This design was run with a modified .lib file in place of the original IHP SG13G2 PDK's. Gate delays, capacitances and power were changed (see the excerpt below), so these are not the results of the original IHP SG13G2. The PDK's .lef, .gds and wire RC files are unchanged.

$ cat src/rtl/mul_seq_pkg.sv
// Shared types and constants for the shift-add multiplier sequencer.
// Holds the FSM state encoding, the ALU control opcodes and the iteration count.
package mul_seq_pkg;

  typedef enum logic [1:0] {IDLE, RUN, DONE} mul_state_e;

  localparam logic [3:0] ALU_OP_AND = 4'b0000;
  localparam logic [3:0] ALU_OP_OR  = 4'b0001;
  localparam logic [3:0] ALU_OP_ADD = 4'b0010;
  localparam logic [3:0] ALU_OP_SUB = 4'b0110;

  localparam int MUL_ITER = 32;

endpackage

$ cat src/rtl/mul_seq_ctrl.sv
// Multi-cycle shift-add multiplier sequencer; borrows the EX-stage ALU in ADD mode.
// Optional MUL_ZERO_BYPASS_EN: a zero operand skips RUN and completes in one cycle.
module mul_seq_ctrl
  import mul_seq_pkg::*;
#(
  parameter int XLEN  = 32,
  parameter int CNT_W = 6
) (
  input  logic            clk,
  input  logic            rst,
  input  logic            start_i,
  input  logic [XLEN-1:0] op1_i,
  input  logic [XLEN-1:0] op2_i,
  input  logic            hi_i,
  input  logic            flush_i,
  output logic            ready_o,
  output logic            busy_o,
  output logic            done_o,
  output logic [XLEN-1:0] result_o,
  output logic [XLEN-1:0] alu_in1_o,
  output logic [XLEN-1:0] alu_in2_o,
  output logic [3:0]      alu_ctrl_o,
  input  logic [XLEN-1:0] alu_res_i,
  input  logic            alu_carry_i
);

  mul_state_e      state;
  logic [CNT_W-1:0] cnt;
  logic [XLEN-1:0] acc_hi;
  logic [XLEN-1:0] mplier;
  logic [XLEN-1:0] mcand;
  logic            hi_q;

  // Next {acc_hi, mplier} after this iteration: ALU sum with carry, shifted right by one.
  logic [XLEN-1:0] acc_nxt;
  logic [XLEN-1:0] mplier_nxt;
  logic            last_iter;
  logic            zero_op;

  assign acc_nxt    = {alu_carry_i, alu_res_i[XLEN-1:1]};
  assign mplier_nxt = {alu_res_i[0], mplier[XLEN-1:1]};
  assign last_iter  = (cnt == CNT_W'(MUL_ITER - 1));
  assign zero_op    = (op1_i == '0) || (op2_i == '0);

  assign ready_o    = (state == IDLE);
  assign busy_o     = (state != IDLE);
  assign alu_in1_o  = acc_hi;
  assign alu_in2_o  = mplier[0] ? mcand : '0;
  assign alu_ctrl_o = (state == RUN) ? ALU_OP_ADD : ALU_OP_AND;

  always_ff @(posedge clk) begin
    if (rst) begin
      state    <= IDLE;
      cnt      <= '0;
      acc_hi   <= '0;
      mplier   <= '0;
      mcand    <= '0;
      hi_q     <= 1'b0;
      result_o <= '0;
      done_o   <= 1'b0;
    end else begin
      done_o <= 1'b0;
      case (state)
        IDLE: begin
          // flush outranks start; only a clean accept loads the operands
          if (start_i && !flush_i) begin
            mcand  <= op1_i;
            mplier <= op2_i;
            acc_hi <= '0;
            hi_q   <= hi_i;
            cnt    <= '0;
`ifdef MUL_ZERO_BYPASS_EN
            if (zero_op) begin
              state    <= DONE;
              result_o <= '0;
              done_o   <= 1'b1;
            end else begin
              state <= RUN;
            end
`else
            state <= RUN;
`endif
          end
        end
        RUN: begin
          if (flush_i) begin
            state <= IDLE;
          end else begin
            acc_hi <= acc_nxt;
            mplier <= mplier_nxt;
            cnt    <= cnt + 1'b1;
            if (last_iter) begin
              state    <= DONE;
              done_o   <= 1'b1;
              result_o <= hi_q ? acc_nxt : mplier_nxt;
            end
          end
        end
        DONE:    state <= IDLE;
        default: state <= IDLE;
      endcase
    end
  end

`ifndef MUL_ZERO_BYPASS_EN
  logic unused_zero;
  assign unused_zero = zero_op;
`endif

endmodule
$ cat config.mk
export PLATFORM = ihp-sg13g2
export DESIGN_NAME = mul_seq_ctrl
export DESIGN_NICKNAME = d
export VERILOG_FILES = /design/src/rtl/mul_seq_pkg.sv /design/src/rtl/mul_seq_ctrl.sv
export SDC_FILE = /design/constraint.sdc
export NUM_CORES = 1
export LEC_CHECK = 0
export BUFFER_PORTS_ARGS = -buffer_cell sg13g2_buf_2
export CORE_ASPECT_RATIO = 1.1
export CORE_UTILIZATION = 45
export CTS_CLUSTER_DIAMETER = 80
export DETAILED_ROUTE_END_ITERATION = 7
export LIB_FILES = /design/modified/sg13g2_stdcell_typ_1p20V_25C.lib
export PLACE_DENSITY = 0.7
export SYNTH_ARGS = -nofsm -noshare
export SYNTH_HDL_FRONTEND = slang
export SYNTH_SLANG_ARGS = --single-unit
$ cat constraint.sdc
create_clock -name clk -period 4.2 [get_ports clk]
set_clock_uncertainty 0.05 [all_clocks]
set_input_delay 0.42 -clock clk [delete_from_list [all_inputs] [get_ports clk]]
set_output_delay 0.42 -clock clk [all_outputs]
set_load 0.05 [all_outputs]
$ cat ihp-sg13g2_excerpts/config.mk
# Excerpt of ihp-sg13g2/config.mk
# The design's config.mk overrides what is set with ?=.
export DONT_USE_CELLS += \
sg13g2_lgcp_1 \
sg13g2_sighold \
sg13g2_slgcp_1 \
sg13g2_dfrbp_2
export MIN_ROUTING_LAYER    ?= Metal2
export MAX_ROUTING_LAYER    ?= Metal5
$ cat ihp-sg13g2_excerpts/tech.lef
# Excerpt of ihp-sg13g2/lef/sg13g2_tech.lef
LAYER Metal1
  TYPE ROUTING ;
  DIRECTION HORIZONTAL ;
  PITCH 0.42 ;
  WIDTH 0.16 ;
END Metal1
LAYER Metal2
  TYPE ROUTING ;
  DIRECTION VERTICAL ;
  PITCH 0.48 ;
  WIDTH 0.20 ;
END Metal2
LAYER Metal3
  TYPE ROUTING ;
  DIRECTION HORIZONTAL ;
  PITCH 0.42 ;
  WIDTH 0.20 ;
END Metal3
LAYER Metal4
  TYPE ROUTING ;
  DIRECTION VERTICAL ;
  PITCH 0.48 ;
  WIDTH 0.20 ;
END Metal4
LAYER Metal5
  TYPE ROUTING ;
  DIRECTION HORIZONTAL ;
  PITCH 0.42 ;
  WIDTH 0.20 ;
END Metal5
# Excerpt of ihp-sg13g2/lef/sg13g2_stdcell.lef
SITE CoreSite
  CLASS CORE ;
  SIZE 0.48 BY 3.78 ;
END CoreSite
$ cat ihp-sg13g2_excerpts/setRC.tcl
# Excerpt of ihp-sg13g2/setRC.tcl
# kohm/um and pF/um, for estimates until the routed wires are extracted.
set_layer_rc -layer Metal2 -resistance 2.53519E-03 -capacitance 1.69121E-04
set_layer_rc -layer Metal3 -resistance 1.54329E-03 -capacitance 1.82832E-04
set_layer_rc -layer Metal4 -resistance 6.31424E-04 -capacitance 1.66454E-04
set_layer_rc -layer Metal5 -resistance 6.84051E-04 -capacitance 8.57431E-05
set_wire_rc -signal -resistance 2.07259E-03 -capacitance 1.73072E-04
set_wire_rc -clock -resistance 2.48603E-03 -capacitance 1.44812E-04
$ cat ihp-sg13g2_excerpts/modified/cells.lib
/* modified .lib: these are not the original PDK's values */
/* An excerpt, not the whole library; the values are the modified ones that the flow read. It holds,
   for a selection of cell families, the type with the most total area after synthesis (run 1). It
   also covers part of the worst setup path after synthesis (run 1). Delay tables are given for some
   arcs of that path, cut to the rows and columns near its slews and loads. The other tables are
   samples, cut to their first index points. Other cells, attributes and tables are omitted. */
/* /design/modified/sg13g2_stdcell_typ_1p20V_25C.lib (modified) */
library (sg13g2_stdcell_typ_1p20V_25C) {
  delay_model : table_lookup;
  capacitive_load_unit (1,pf);
  leakage_power_unit : "1pW";
  time_unit : "1ns";
  voltage_unit : "1V";
  input_threshold_pct_fall : 50;
  input_threshold_pct_rise : 50;
  nom_voltage : 1.2;
  output_threshold_pct_fall : 50;
  output_threshold_pct_rise : 50;
  slew_lower_threshold_pct_fall : 20;
  slew_lower_threshold_pct_rise : 20;
  slew_upper_threshold_pct_fall : 80;
  slew_upper_threshold_pct_rise : 80;
  power_lut_template (POWER_7x7ds1) {
    variable_1 : input_transition_time;
    variable_2 : total_output_net_capacitance;
  }
  lu_table_template (TIMING_DELAY_7x7ds1) {
    variable_1 : input_net_transition;
    variable_2 : total_output_net_capacitance;
  }
  power_lut_template (passive_POWER_7x1ds1) {
    variable_1 : input_transition_time;
  }
  cell (sg13g2_a21oi_1) {
    area : 9.072;
    cell_leakage_power : 270.166;
    pin (Y) {
      direction : "output";
      function : "!((A1*A2)+B1)";
      timing () {
        related_pin : "A2";
        timing_sense : negative_unate;
        timing_type : combinational;
        cell_rise (TIMING_DELAY_7x7ds1) {
          index_1 ("0.0186, 0.0966");
          index_2 ("0.001, 0.0234, 0.039");
          values ( \
            "0.109891, 0.372902, 0.553596", \
            "0.166249, 0.439274, 0.62025" \
          );
        }
      }
    }
    pin (A1) {
      direction : "input";
      capacitance : 0.00241114;
    }
    pin (A2) {
      direction : "input";
      capacitance : 0.00243959;
    }
    pin (B1) {
      direction : "input";
      capacitance : 0.00230263;
    }
  }
  cell (sg13g2_and2_1) {
    area : 9.072;
    cell_leakage_power : 236.689;
    pin (X) {
      direction : "output";
      function : "(A*B)";
      timing () {
        related_pin : "A";
        timing_sense : positive_unate;
        timing_type : combinational;
        cell_rise (TIMING_DELAY_7x7ds1) {
          index_1 ("0.0186, 0.0966");
          index_2 ("0.001, 0.0234, 0.039");
          values ( \
            "0.127291, 0.259357, 0.343267", \
            "0.189095, 0.32303, 0.406794" \
          );
        }
      }
    }
    pin (A) {
      direction : "input";
      capacitance : 0.00211032;
    }
    pin (B) {
      direction : "input";
      capacitance : 0.00210498;
    }
  }
  cell (sg13g2_buf_1) {
    area : 7.2576;
    cell_leakage_power : 198.571;
    pin (X) {
      direction : "output";
      function : "A";
      timing () {
        related_pin : "A";
        timing_sense : positive_unate;
        timing_type : combinational;
        cell_rise (TIMING_DELAY_7x7ds1) {
          index_1 ("0.0966, 0.174, 0.3294");
          index_2 ("0.001, 0.0234, 0.039");
          values ( \
            "0.107037, 0.192504, 0.248809", \
            "0.133887, 0.220305, 0.276502", \
            "0.171451, 0.261488, 0.31758" \
          );
        }
      }
    }
    pin (A) {
      direction : "input";
      capacitance : 0.00239919;
    }
  }
  cell (sg13g2_dfrbpq_1) {
    area : 48.9888;
    cell_leakage_power : 576.883;
    pin (Q) {
      direction : "output";
      function : "IQ";
      timing () {
        related_pin : "CLK";
        timing_sense : non_unate;
        timing_type : rising_edge;
        cell_rise (TIMING_DELAY_7x7ds1) {
          index_1 ("0.0186, 0.0966");
          index_2 ("0.001, 0.0234");
          values ( \
            "0.246973, 0.350058", \
            "0.306335, 0.410329" \
          );
        }
      }
    }
    pin (CLK) {
      direction : "input";
      capacitance : 0.00235423;
      internal_power () {
        rise_power (passive_POWER_7x1ds1) {
          index_1 ("0.0186, 0.0966, 0.174");
          values ( \
            "0.0125934, 0.012153, 0.0121831" \
          );
        }
      }
    }
    pin (D) {
      direction : "input";
      capacitance : 0.00120668;
    }
    pin (RESET_B) {
      direction : "input";
      capacitance : 0.00432366;
    }
    ff (IQ,IQN) {
      clear : "RESET_B'";
      clocked_on : "CLK";
      next_state : "D";
    }
  }
  cell (sg13g2_inv_1) {
    area : 5.4432;
    cell_leakage_power : 76.8639;
    pin (Y) {
      direction : "output";
      function : "!(A)";
      timing () {
        related_pin : "A";
        timing_sense : negative_unate;
        timing_type : combinational;
        cell_fall (TIMING_DELAY_7x7ds1) {
          index_1 ("0.0966, 0.174, 0.3294");
          index_2 ("0.039, 0.0648, 0.108");
          values ( \
            "0.17414, 0.239299, 0.346087", \
            "0.219713, 0.291041, 0.400931", \
            "0.291153, 0.37772, 0.501449" \
          );
        }
      }
    }
    pin (A) {
      direction : "input";
      capacitance : 0.00263805;
    }
  }
  cell (sg13g2_mux2_1) {
    area : 18.144;
    cell_leakage_power : 305.46;
    pin (X) {
      direction : "output";
      function : "(!S*A0)+(S*A1)";
      timing () {
        related_pin : "A0";
        timing_sense : positive_unate;
        timing_type : combinational;
        cell_rise (TIMING_DELAY_7x7ds1) {
          index_1 ("0.0186, 0.0966, 0.174");
          index_2 ("0.001, 0.0234, 0.039");
          values ( \
            "0.0972031, 0.184091, 0.238706", \
            "0.140898, 0.228195, 0.282929", \
            "0.170631, 0.259027, 0.313937" \
          );
        }
      }
      internal_power () {
        related_pin : "S";
        rise_power (POWER_7x7ds1) {
          index_1 ("0.0186, 0.0966");
          index_2 ("0.001, 0.0234");
          values ( \
            "0.0111644, 0.0116326", \
            "0.0110521, 0.0114965" \
          );
        }
      }
    }
    pin (A0) {
      direction : "input";
      capacitance : 0.0030308;
    }
    pin (A1) {
      direction : "input";
      capacitance : 0.00314422;
    }
    pin (S) {
      direction : "input";
      capacitance : 0.00550484;
    }
  }
  cell (sg13g2_nand2_1) {
    area : 7.2576;
    cell_leakage_power : 102.369;
    pin (Y) {
      direction : "output";
      function : "!(A*B)";
      timing () {
        related_pin : "B";
        timing_sense : negative_unate;
        timing_type : combinational;
        cell_fall (TIMING_DELAY_7x7ds1) {
          index_1 ("0.174, 0.3294");
          index_2 ("0.001, 0.0234");
          values ( \
            "0.120573, 0.320065", \
            "0.150503, 0.403565" \
          );
        }
      }
    }
    pin (A) {
      direction : "input";
      capacitance : 0.00305909;
    }
    pin (B) {
      direction : "input";
      capacitance : 0.00315681;
    }
  }
  cell (sg13g2_nor2_1) {
    area : 7.2576;
    cell_leakage_power : 150.921;
    pin (Y) {
      direction : "output";
      function : "!(A+B)";
      timing () {
        related_pin : "A";
        timing_sense : negative_unate;
        timing_type : combinational;
        cell_rise (TIMING_DELAY_7x7ds1) {
          index_1 ("0.0186, 0.0966, 0.174");
          index_2 ("0.001, 0.0234, 0.039");
          values ( \
            "0.0859932, 0.35448, 0.538527", \
            "0.134502, 0.418282, 0.602948", \
            "0.160859, 0.473952, 0.660973" \
          );
        }
      }
      internal_power () {
        related_pin : "B";
        rise_power (POWER_7x7ds1) {
          index_1 ("0.0186, 0.0966");
          index_2 ("0.001, 0.0234, 0.039");
          values ( \
            "0.00240467, 0.00285444, 0.00285714", \
            "0.00231487, 0.00258177, 0.00262" \
          );
        }
      }
    }
    pin (A) {
      direction : "input";
      capacitance : 0.00240214;
    }
    pin (B) {
      direction : "input";
      capacitance : 0.00230606;
    }
  }
  cell (sg13g2_o21ai_1) {
    area : 9.072;
    cell_leakage_power : 198.825;
    pin (Y) {
      direction : "output";
      function : "!((A1+A2)*B1)";
      timing () {
        related_pin : "A1";
        timing_sense : negative_unate;
        timing_type : combinational;
        cell_rise (TIMING_DELAY_7x7ds1) {
          index_1 ("0.0186, 0.0966");
          index_2 ("0.001, 0.0234, 0.039");
          values ( \
            "0.0782046, 0.261644, 0.387251", \
            "0.111558, 0.299557, 0.425496" \
          );
        }
      }
    }
    pin (A1) {
      direction : "input";
      capacitance : 0.00276467;
    }
    pin (A2) {
      direction : "input";
      capacitance : 0.00273929;
    }
    pin (B1) {
      direction : "input";
      capacitance : 0.0026319;
    }
  }
  cell (sg13g2_or2_1) {
    area : 9.072;
    pin (X) {
      direction : "output";
      function : "(A+B)";
      timing () {
        related_pin : "A";
        timing_sense : positive_unate;
        timing_type : combinational;
        cell_rise (TIMING_DELAY_7x7ds1) {
          index_1 ("0.0186, 0.0966");
          index_2 ("0.039, 0.0648, 0.108");
          values ( \
            "0.180694, 0.258835, 0.389139", \
            "0.22183, 0.2999, 0.430264" \
          );
        }
      }
    }
    pin (A) {
      direction : "input";
      capacitance : 0.00219719;
    }
    pin (B) {
      direction : "input";
      capacitance : 0.00204444;
    }
  }
  cell (sg13g2_or4_2) {
    area : 16.3296;
    cell_leakage_power : 200.7;
    pin (X) {
      direction : "output";
      function : "(A+B+C+D)";
    }
    pin (A) {
      direction : "input";
      capacitance : 0.00228545;
    }
    pin (B) {
      direction : "input";
      capacitance : 0.00222067;
    }
    pin (C) {
      direction : "input";
      capacitance : 0.00219251;
    }
    pin (D) {
      direction : "input";
      capacitance : 0.00211647;
    }
  }
  cell (sg13g2_tiehi) {
    area : 7.2576;
    cell_leakage_power : 74.3246;
    pin (L_HI) {
      direction : "output";
      function : "1";
    }
  }
  cell (sg13g2_xnor2_1) {
    area : 14.5152;
    cell_leakage_power : 334.999;
    pin (Y) {
      direction : "output";
      function : "!(A^B)";
      timing () {
        related_pin : "A";
        timing_sense : non_unate;
        timing_type : combinational;
        cell_rise (TIMING_DELAY_7x7ds1) {
          index_1 ("0.0186, 0.0966, 0.174");
          index_2 ("0.001, 0.0234");
          values ( \
            "0.0913854, 0.313177", \
            "0.137656, 0.367219", \
            "0.166399, 0.413897" \
          );
        }
      }
    }
    pin (A) {
      direction : "input";
      capacitance : 0.00460987;
    }
    pin (B) {
      direction : "input";
      capacitance : 0.00417241;
    }
  }
}
Results with the modified .lib:
Word-level counts from Yosys, hierarchy flattened
Cells that the tools add are included.

word-level totals
  output and inout port bits = 103
  register bits = 138
  bits of input ports = 102
  logic and storage cells = 43

cells by class
  multiplexer cells = 17
  reductions and logical operators = 10
  bitwise logic cells = 2
  add/sub/neg operators = 1
  equal/unequal tests = 5

operators with widths
  operator               count
  $mux W32               6
  $pmux W32 S2           2
  $mux W6                2
  $pmux W6 S2            1
  $mux W2                4
  $add A6 B1 Y6 const B  1
  $eq A6 B5 Y1 const B   1
  $reduce_and A3 Y1      2
  $pmux W2 S2            1
  $reduce_and A2 Y1      2
  $reduce_bool A2 Y1     2
  $ne A3 B3 Y1 const B   1
  $reduce_or A3 Y1       1
  $eq A2 B1 Y1 const B   1
  $logic_not A2 Y1       1
  $ne A2 B1 Y1 const B   1
  $ne A2 B2 Y1 const B   1
  $not A1 Y1             2
  $logic_and A1 B1 Y1    1
  $logic_not A1 Y1       1
  $mux W1                1

Longest topological paths before layout
Gate-level depths: netlist (run 1).

  word-level depth = 4
  depth in mapped cells = 9
  depth with buffers taken out = 5

Worst setup path after synthesis (run 1)
OpenSTA, ideal clock, no wires.

  kind = register -> register
  from = register state[0]
  to = register mcand[10]
  setup slack = 2.237 ns
  stages on the path, launching flop included = 8
  library setup time = 0.226 ns
  path buffers = 2
  data arrival time = 1.688 ns
  cell sequence = dfrbpq_1 or2_1 inv_1 nand3b_1 buf_1 buf_1 nand2_1 a21oi_1

between the ends
  word-level cells in the longest chain between the ends = 2

ends and longest elaborated chain
  item                                line                text
  from (decl)                         mul_seq_ctrl.sv:27  mul_state_e state;
  from (signal assigned)              mul_seq_ctrl.sv:53  state <= IDLE;
  from (signal assigned)              mul_seq_ctrl.sv:81  state <= RUN;
  from (signal assigned)              mul_seq_ctrl.sv:87  state <= IDLE;
  $logic_not A2 Y1                    n/a
  named net ready_o                   mul_seq_ctrl.sv:16  output logic ready_o,
  $reduce_and A2 Y1 (no source line)  n/a
  to (signal assigned)                mul_seq_ctrl.sv:67  mcand <= op1_i;
  to (decl)                           mul_seq_ctrl.sv:31  logic [XLEN-1:0] mcand;

The timed path passes the listed nets, and every way through them passes these cells.
A chain may end at the register's enable or synchronous reset.

Worst setup path in the final report (run 1)
  from = register cnt[0]
  to = register result_o[8]

between the ends
  word-level cells in the longest chain between the ends = 2

ends and longest elaborated chain
  item                                line                text
  from (decl)                         mul_seq_ctrl.sv:28  logic [CNT_W-1:0] cnt;
  from (signal assigned)              mul_seq_ctrl.sv:91  cnt <= cnt + 1'b1;
  $eq A6 B5 Y1                        mul_seq_ctrl.sv:42  assign last_iter = (cnt == CNT_W'(MUL_ITER - 1));
  $reduce_and A3 Y1 (no source line)  n/a
  to (signal assigned)                mul_seq_ctrl.sv:95  result_o <= hi_q ? acc_nxt : mplier_nxt;
  to (decl)                           mul_seq_ctrl.sv:19  output logic [XLEN-1:0] result_o,

Every way passes these cells.

The excerpt's cells in the synthesized netlist (run 1)
instances and area
  cell type         count  area of all instances (um^2)
  dfrbpq_1          138    6760.5
  mux2_1            64     1161.2
  nor2_1            104    754.8
  nand2_1           100    725.8
  a21oi_1           67     607.8
  buf_1             42     304.8
  and2_1            32     290.3
  xnor2_1           3      43.5
  inv_1             6      32.7
  or4_2             2      32.7
  or2_1             3      27.2
  o21ai_1           1      9.1
  tiehi             1      7.3
  other types (17)  171    2053.9
  total             734    12811.5

Slew, load and delay along the worst setup path after synthesis (run 1)
OpenSTA, ideal clock, no wires.

launch
  kind = register -> register
  launch clock arrival = 0.0000 ns

arc by arc
  cell type  timing arc  edge in and out  input slew (ns)  fanout  load (pF)  arc delay (ns)
  dfrbpq_1   CLK -> Q    rise -> rise     0.0000           3       0.0106     0.2770
  or2_1      A -> X      rise -> rise     0.0854           3       0.0550     0.2645
  inv_1      A -> Y      rise -> fall     0.2510           2       0.0530     0.2980
  nand3b_1   C -> Y      fall -> rise     0.2311           1       0.0024     0.1556
  buf_1      A -> X      rise -> rise     0.1146           6       0.0171     0.1750
  buf_1      A -> X      rise -> rise     0.1037           10      0.0328     0.2290
  nand2_1    B -> Y      rise -> fall     0.1831           1       0.0024     0.1350
  a21oi_1    A2 -> Y     fall -> rise     0.0758           1       0.0012     0.1536

end of the path
  data arrival time = 1.6877 ns
  required time = 3.9244 ns
  setup slack = 2.2367 ns

Results with the modified .lib:
==> key figures, run 1 <==
Outcome
  • Status: finished, violations left
  • Violated checks: max-fanout violations

Clock tree
  • Worst skew pair latency: roughly 0.5 ns
  • CTS tree: built
  • Clock tree buffer depth: 3
  • Post-cts sizing count: 0
  • Clock transition at the registers of the reported paths: ~0.03 ns
  • Num CTS Buffers: just under 50
  • H-tree lvl count: 5
  • Sink Count: 138
  • Root Driver: buf_8
  • Hold_buf cts: 0
  • Setup bufs post-CTS: 0

STA
  • Slew Viols, Final: 0
  • Setup_tns: 0 ns
  • Worst slew pin tran: ~0.68 ns
  • Max-fanout violation count: 1
  • Final Critical Period: about 2.9 ns
  • Tcrit/Tclk final: between 60% and 70%
  • FMAX: 0.3481 GHz
  • Hold Vio Cnt, Final: 0
  • RSZ-0062 raised after global routing: false
  • Final setup violation count: 0
  • Slew headroom: 72.95%

Route
  • Post-DR wirelength/cell: 24.25 microns
  • Vias per cell: 5.126
  • ANT nets after route: 0
  • DRC viols: 0
  • First-pass DRT Iterations: 4
  • Via count: between 5k and 6k
  • Routed WL: around 28000 microns
  • Drt first-iter violations: around 220

Logic synthesis
  • Mapped Cells: 734
  • Commonest cells in the netlist: dfrbpq_1, nor2_1, nand2_1
  • Post-synthesis sequential area ratio: between 50% and 60%
  • Syn avg cell area: ~17 sq um
  • Yosys cell types: 30
  • Count leader, synth: dfrbpq_1
  • Synth area leaders: dfrbpq_1, mux2_1, nor2_1, nand2_1, a21oi_1
  • Synthesized flop and latch total: about 140
  • Main synth FF type: dfrbpq_1
  • Synth Cell Area: between 10000 and 15000 sq um
  • Area leader, netlist: dfrbpq_1
  • Syn. warnings: 1
  • Synth top area share: 52.77%

Critical path
  • CP Max Fanout: 8
  • Crit Path Class: register to register
  • CP Data Arrival Time: between 3 and 4 ns
  • Kind of start point of the critical path: register
  • Origin of the critical flop-to-flop path: cnt[0]
  • R2R setup slack: 1.33 ns
  • Reg-to-reg critical path endpoint: result_o[8]
  • CP endpoint kind: register
  • Worst endpoint required time: ~4.4 ns
  • R2R depth: 6

GRT
  • GRT Metal3 Usage: 14.65%
  • Vias in the first global route: between 6k and 7k
  • GR Metal4 Demand/Resource: 0.06468%
  • First-pass GRT wire length: roughly 43000 microns
  • GRT Residual Overflow: 0
  • Total GRT Usage: a little under a tenth
  • Initial antenna violation count: 0
  • Grt peak-use layer: Metal2
  • Largest net degree at the start of global routing: 17
  • GR Util Metal2: between 20% and 30%

Die
  • Starting density of the core: a little under half
  • Tapcell count: 0
  • Die height: ~210 microns
  • FP Rows: 46
  • Top Ports: 205
  • Core ar.: about 28000 sq um
  • Total Die Area: just over 40000 sq um
  • Die width: roughly 200 microns

Final layout
  • Area grow syn2layout: 33.28%
  • NumNets Final: 1241
  • ANT cells: 0
  • Final core occ: between 60% and 70%
  • Layout cell share with drive strength beyond 1: between 20% and 30%

Hold path
  • Hold Path Class: input port to register
  • Worst hold start: op1_i[28]
  • Worst hold stages: 3
  • Worst Hold End: mcand[28]

Flow run
  • Max_cap viols: 0

Power and ir drop
  • Power, Total: between 3 and 4 mW
  • LEAKAGE: 1058 nW
  • Max IR drop VDD: 5680 uV
  • Pwr per Cell Area: about 210 nW/um^2

Placed design
  • Routability cong.: ~0.56
  • Port-buffer cells: around 200
  • Post-DP HPWL: ~22000 microns
[worst max-delay path: stages, from the launching register on]
cell and delay [ns]:
dfrbpq_1 0.35, nand4_1 0.36, nor4_2 0.67, buf_1 0.46
buf_1 0.37, nor2_2 0.15, nor3_2 0.21
[flip-flops by register name, indices dropped and copies added, names as in the netlist]
name       flops
cnt            6
mcand         32
state          2
result_o      32
hi_q           1
alu_in1_o     32
done_o         1
mplier        32
[worst max-delay path by stage]
stage / start / endpoint / cells past startpoint
after floorplan: state[0] / mcand[10] / 7
after global placement: cnt[0] / result_o[8] / 6
after detailed placement: cnt[0] / result_o[8] / 6
after CTS: cnt[0] / result_o[8] / 6
after global routing: cnt[0] / result_o[8] / 6
final: cnt[0] / result_o[8] / 6
[logic make-up after synthesis]
group | share of synthesized area, %
xor+xnor | 0.3399
other cells | 0.1133
mux | 9.064
flops | 52.77
buf+inv | 5.976
simple gates | 26.81
compound gates | 4.928
[layout by cell type (no fill, tap or decap), drive strengths merged, types with 2 or more instances in the layout]
cell type  count
buf          341
nand2        100
dfrbpq       138
and2          32
nor2         134
xnor2          3
nor4           2
nor3          75
tielo          3
mux2          64
a21oi         67
tiehi        138
nand3         32
inv            6
or2            3
nand2b         2
or4            2
[final cells by class]
cell class | count | area, sq um
Multi-Input combinational cell | 521 | 5271
Inverter | 6 | 32.66
Clock buffer | 59 | 1577
Tie cell | 141 | 1023
Timing Repair Buffer | 282 | 2411
Fill cell | 1470 | 10800
Sequential cell | 138 | 6760
[report_power, final]
part | internal [mW] | switching (mW) | total, mW
clock network | 0.789 | 0.468 | 1.26
registers | 2.08 | 0.0176 | 2.10
logic | 0.0827 | 0.118 | 0.201
total | 2.95 | 0.604 | 3.56
[per-stage QoR]
stage / instances / cell area, sq um / setup WS [ns] / hold WS (ns)
floorplan: 873 / 13820 / 2.237 / 0.4226
global placement: 1088 / 15500 / 1.384 / 0.4549
detailed placement: 1088 / 15500 / 1.304 / 0.4631
CTS: 1147 / 17080 / 1.282 / 0.1316
global route: 1147 / 17080 / 0.9975 / 0.1123
finish: 1147 / 17080 / 1.328 / 0.1593
[layer usage]
metal	vias up	wire length, microns
Metal1	3220	-
Metal2	2622	14830
Metal3	37	12760
Metal4	0	224
Metal5	-	0
No activity file was read; power rests on OpenSTA's default activity.
==> run 2: changes to the inputs <==
- PLACE_DENSITY: 0.7 -> 0.73
- clock period: 4.2 -> 2.4 ns (I/O delays scaled with it)
Results with the modified .lib:
==> run 2 against run 1 <==
  * The run still ends with max-fanout violations unresolved
  * Sequential share of layout area decreased by 1.5 points
  * Non-clock buffer count is 44 higher
  * Final cell count increased by 3.8%
  * Routed wire length is 4.0% higher
  * First-iteration DRC count increased by 41%
  * Global-route usage rose by 0.30 points
  * Count of clock-buffer cells in the layout stayed put
  * Via count increased by 4.3%
  * Critical endpoint is now result_o[13]
  * Largest cell class unchanged
  * Largest power group unchanged
==> key figures, run 2 (synthesis results as in run 1) <==
Outcome
  • Status: finished, violations left
  • Violated checks: max-fanout violations

STA
  • Setup_tns: 0 ns
  • Hold Vio Cnt, Final: 0
  • FMAX: 0.4536 GHz
  • Worst setup margin: approximately 0.20 ns
  • Final Critical Period: around 2.2 ns
  • Worst slew pin tran: a little over 0.6 ns
  • Final setup violation count: 0
  • Slew headroom: between 70% and 80%
  • Tcrit/Tclk final: about nine tenths
  • RSZ-0062 raised after global routing: false
  • Slew Viols, Final: 0
  • Max-fanout violation count: 1

Die
  • Die height: around 210 microns
  • FP Rows: 46
  • Starting density of the core: between 40 and 50%
  • Core ar.: ~28000 sq um
  • Die width: slightly below 200 microns
  • Tapcell count: 0
  • Total Die Area: a little over 40000 sq um
  • Top Ports: roughly 210

Power and ir drop
  • Switching share of power: approximately 17%
  • Flop pwr share: approximately three fifths
  • Max IR drop VDD: 2380 uV
  • Clock group share of total power: between 30% and 40%
  • Power, Total: 6.260 mW
  • Comb pwr share: under 10%
  • LEAKAGE: slightly above 1000 nW
  • Pwr per Cell Area: 352.4 nW/um^2
  • Net Switching: 1.064 mW
  • Internal cell power: ~5.2 mW

Placed design
  • Routability cong.: 0.5551
  • Pre-CTS WS: around 0.21 ns
  • Post-DP HPWL: between 20000 and 25000 microns
  • Port-buffer cells: 201
  • DP Area: between 15000 and 20000 sq um

Critical path
  • R2R depth: 6
  • Worst endpoint required time: approximately 2.6 ns
  • Crit Path Class: register to register
  • CP Data Arrival Time: roughly 2.4 ns
  • Origin of the critical flop-to-flop path: cnt[0]
  • R2R setup slack: roughly 0.20 ns
  • CP endpoint kind: register
  • CP Max Fanout: 8
  • Reg-to-reg critical path endpoint: result_o[13]
  • Kind of start point of the critical path: register

Route
  • Wire length on Metal3: around 13000 microns
  • Post-DR wirelength/cell: 24.29 microns
  • Drt first-iter violations: between 300 and 400
  • First-pass DRT Iterations: 4
  • Via count: slightly above 6k
  • Vias per cell: 5.148
  • Metal4 WL: roughly 430 microns
  • ANT nets after route: 0
  • Routed WL: 28930 microns
  • DRC viols: 0
  • Routed length on Metal2: roughly 15000 microns

Final layout
  • ANT cells: 0
  • Final core occ: approximately 64%
  • Area grow syn2layout: 38.64%
  • Most common cell after layout, fill and taps aside: buf_2
  • Final instance area: between 15000 and 20000 sq um
  • Commonest cells after routing, fill and taps aside: buf_2, dfrbpq_1, tiehi
  • Layout cell share with drive strength beyond 1: ~27%
  • NumNets Final: 1285

GRT
  • Total GRT Usage: 9.331%
  • Largest net degree at the start of global routing: 17
  • First-pass GRT wire length: 44470 microns
  • GRT Residual Overflow: 0
  • Vias in the first global route: between 6k and 7k
  • Initial antenna violation count: 0

Flow run
  • Max_cap viols: 0

Clock tree
  • Setup bufs post-CTS: 0
  • Clock tree buffer depth: 3
  • Num CTS Buffers: between 40 and 50
  • Worst skew pair latency: 0.51 ns
  • Sink Count: between 100 and 150
  • Clock transition at the registers of the reported paths: 0.03 ns
  • H-tree lvl count: 5
  • CTS tree: built
  • Root Driver: buf_8

Hold path
  • Worst hold stages: 3
  • Worst Hold End: mcand[11]
  • Worst hold start: op1_i[11]
  • Hold Path Class: input port to register
[run 2: cell types whose count changed in the layout (fill, tap and decap cells not counted)]
cell           previous run  this run
dlygate4sd3_1             0        35
buf_1                    91        87
buf_2                   201       211
buf_4                     0         2
buf_8                    33        34
[run 2: area by class of cell]
class                   count  area, sq um
clock buffers              59         1577
inverters                   6        32.66
tie cells                 141         1023
multi-input cells         521         5271
flip-flops and latches    138         6760
fillers                  1378        10120
repair buffers            326         3097
[run 2: how the worst max path moves through the flow]
stage,startpoint,endpoint,slack (ns),depth (start not counted)
2_1_floorplan,state[0],mcand[10],0.44,7
3_3_place_gp,cnt[0],result_o[6],0.30,6
3_5_place_dp,cnt[0],result_o[4],0.21,6
4_1_cts,state[1],alu_ctrl_o[1],0.18,4
5_1_grt,cnt[0],result_o[13],0.007,6
6_report,cnt[0],result_o[13],0.20,6
[run 2: power groups by stage]
stage | Combinational, mW | Clock (mW) | Sequential [mW]
final | 0.384 | 2.20 | 3.68
after CTS | 0.378 | 2.23 | 3.67
after global placement | 0.349 | 0 | 3.71
after global routing | 0.425 | 2.34 | 3.68
after detailed placement | 0.351 | 0 | 3.71
after floorplan | 0.233 | 0 | 3.71
[run 2: repair_timing]
item,in CTS,in global routing
setup endpoints to repair,0,3
hold buffers,34,1
endpoints found under the hold margin,34,1
resized for setup,0,2
[run 2: per-stage QoR]
| step | hold slack, ns | cells |
|---|---|---|
| 4_1_cts | 0.00004896 | 1190 |
| 3_5_place_dp | 0.4680 | 1097 |
| 2_1_floorplan | 0.3776 | 873 |
| 6_report | 0.01825 | 1191 |
| 5_1_grt | 0.001205 | 1191 |
| 3_3_place_gp | 0.4494 | 1097 |
[run 2: worst max-delay path, cell delays in order, from the launching register on]
cell,delay (ns)
dfrbpq_1,0.36
nand4_1,0.30
nor4_2,0.35
buf_1,0.27
buf_2,0.26
nor2_2,0.14
nor3_2,0.22
[run 2: layer usage]
layer	part of all wire [%]	global-route usage, %	vias up
Metal1	-	-	3313
Metal2	53	23.16	2735
Metal3	46	15.00	83
Metal4	1.5	0.07546	0
Metal5	0	0	-
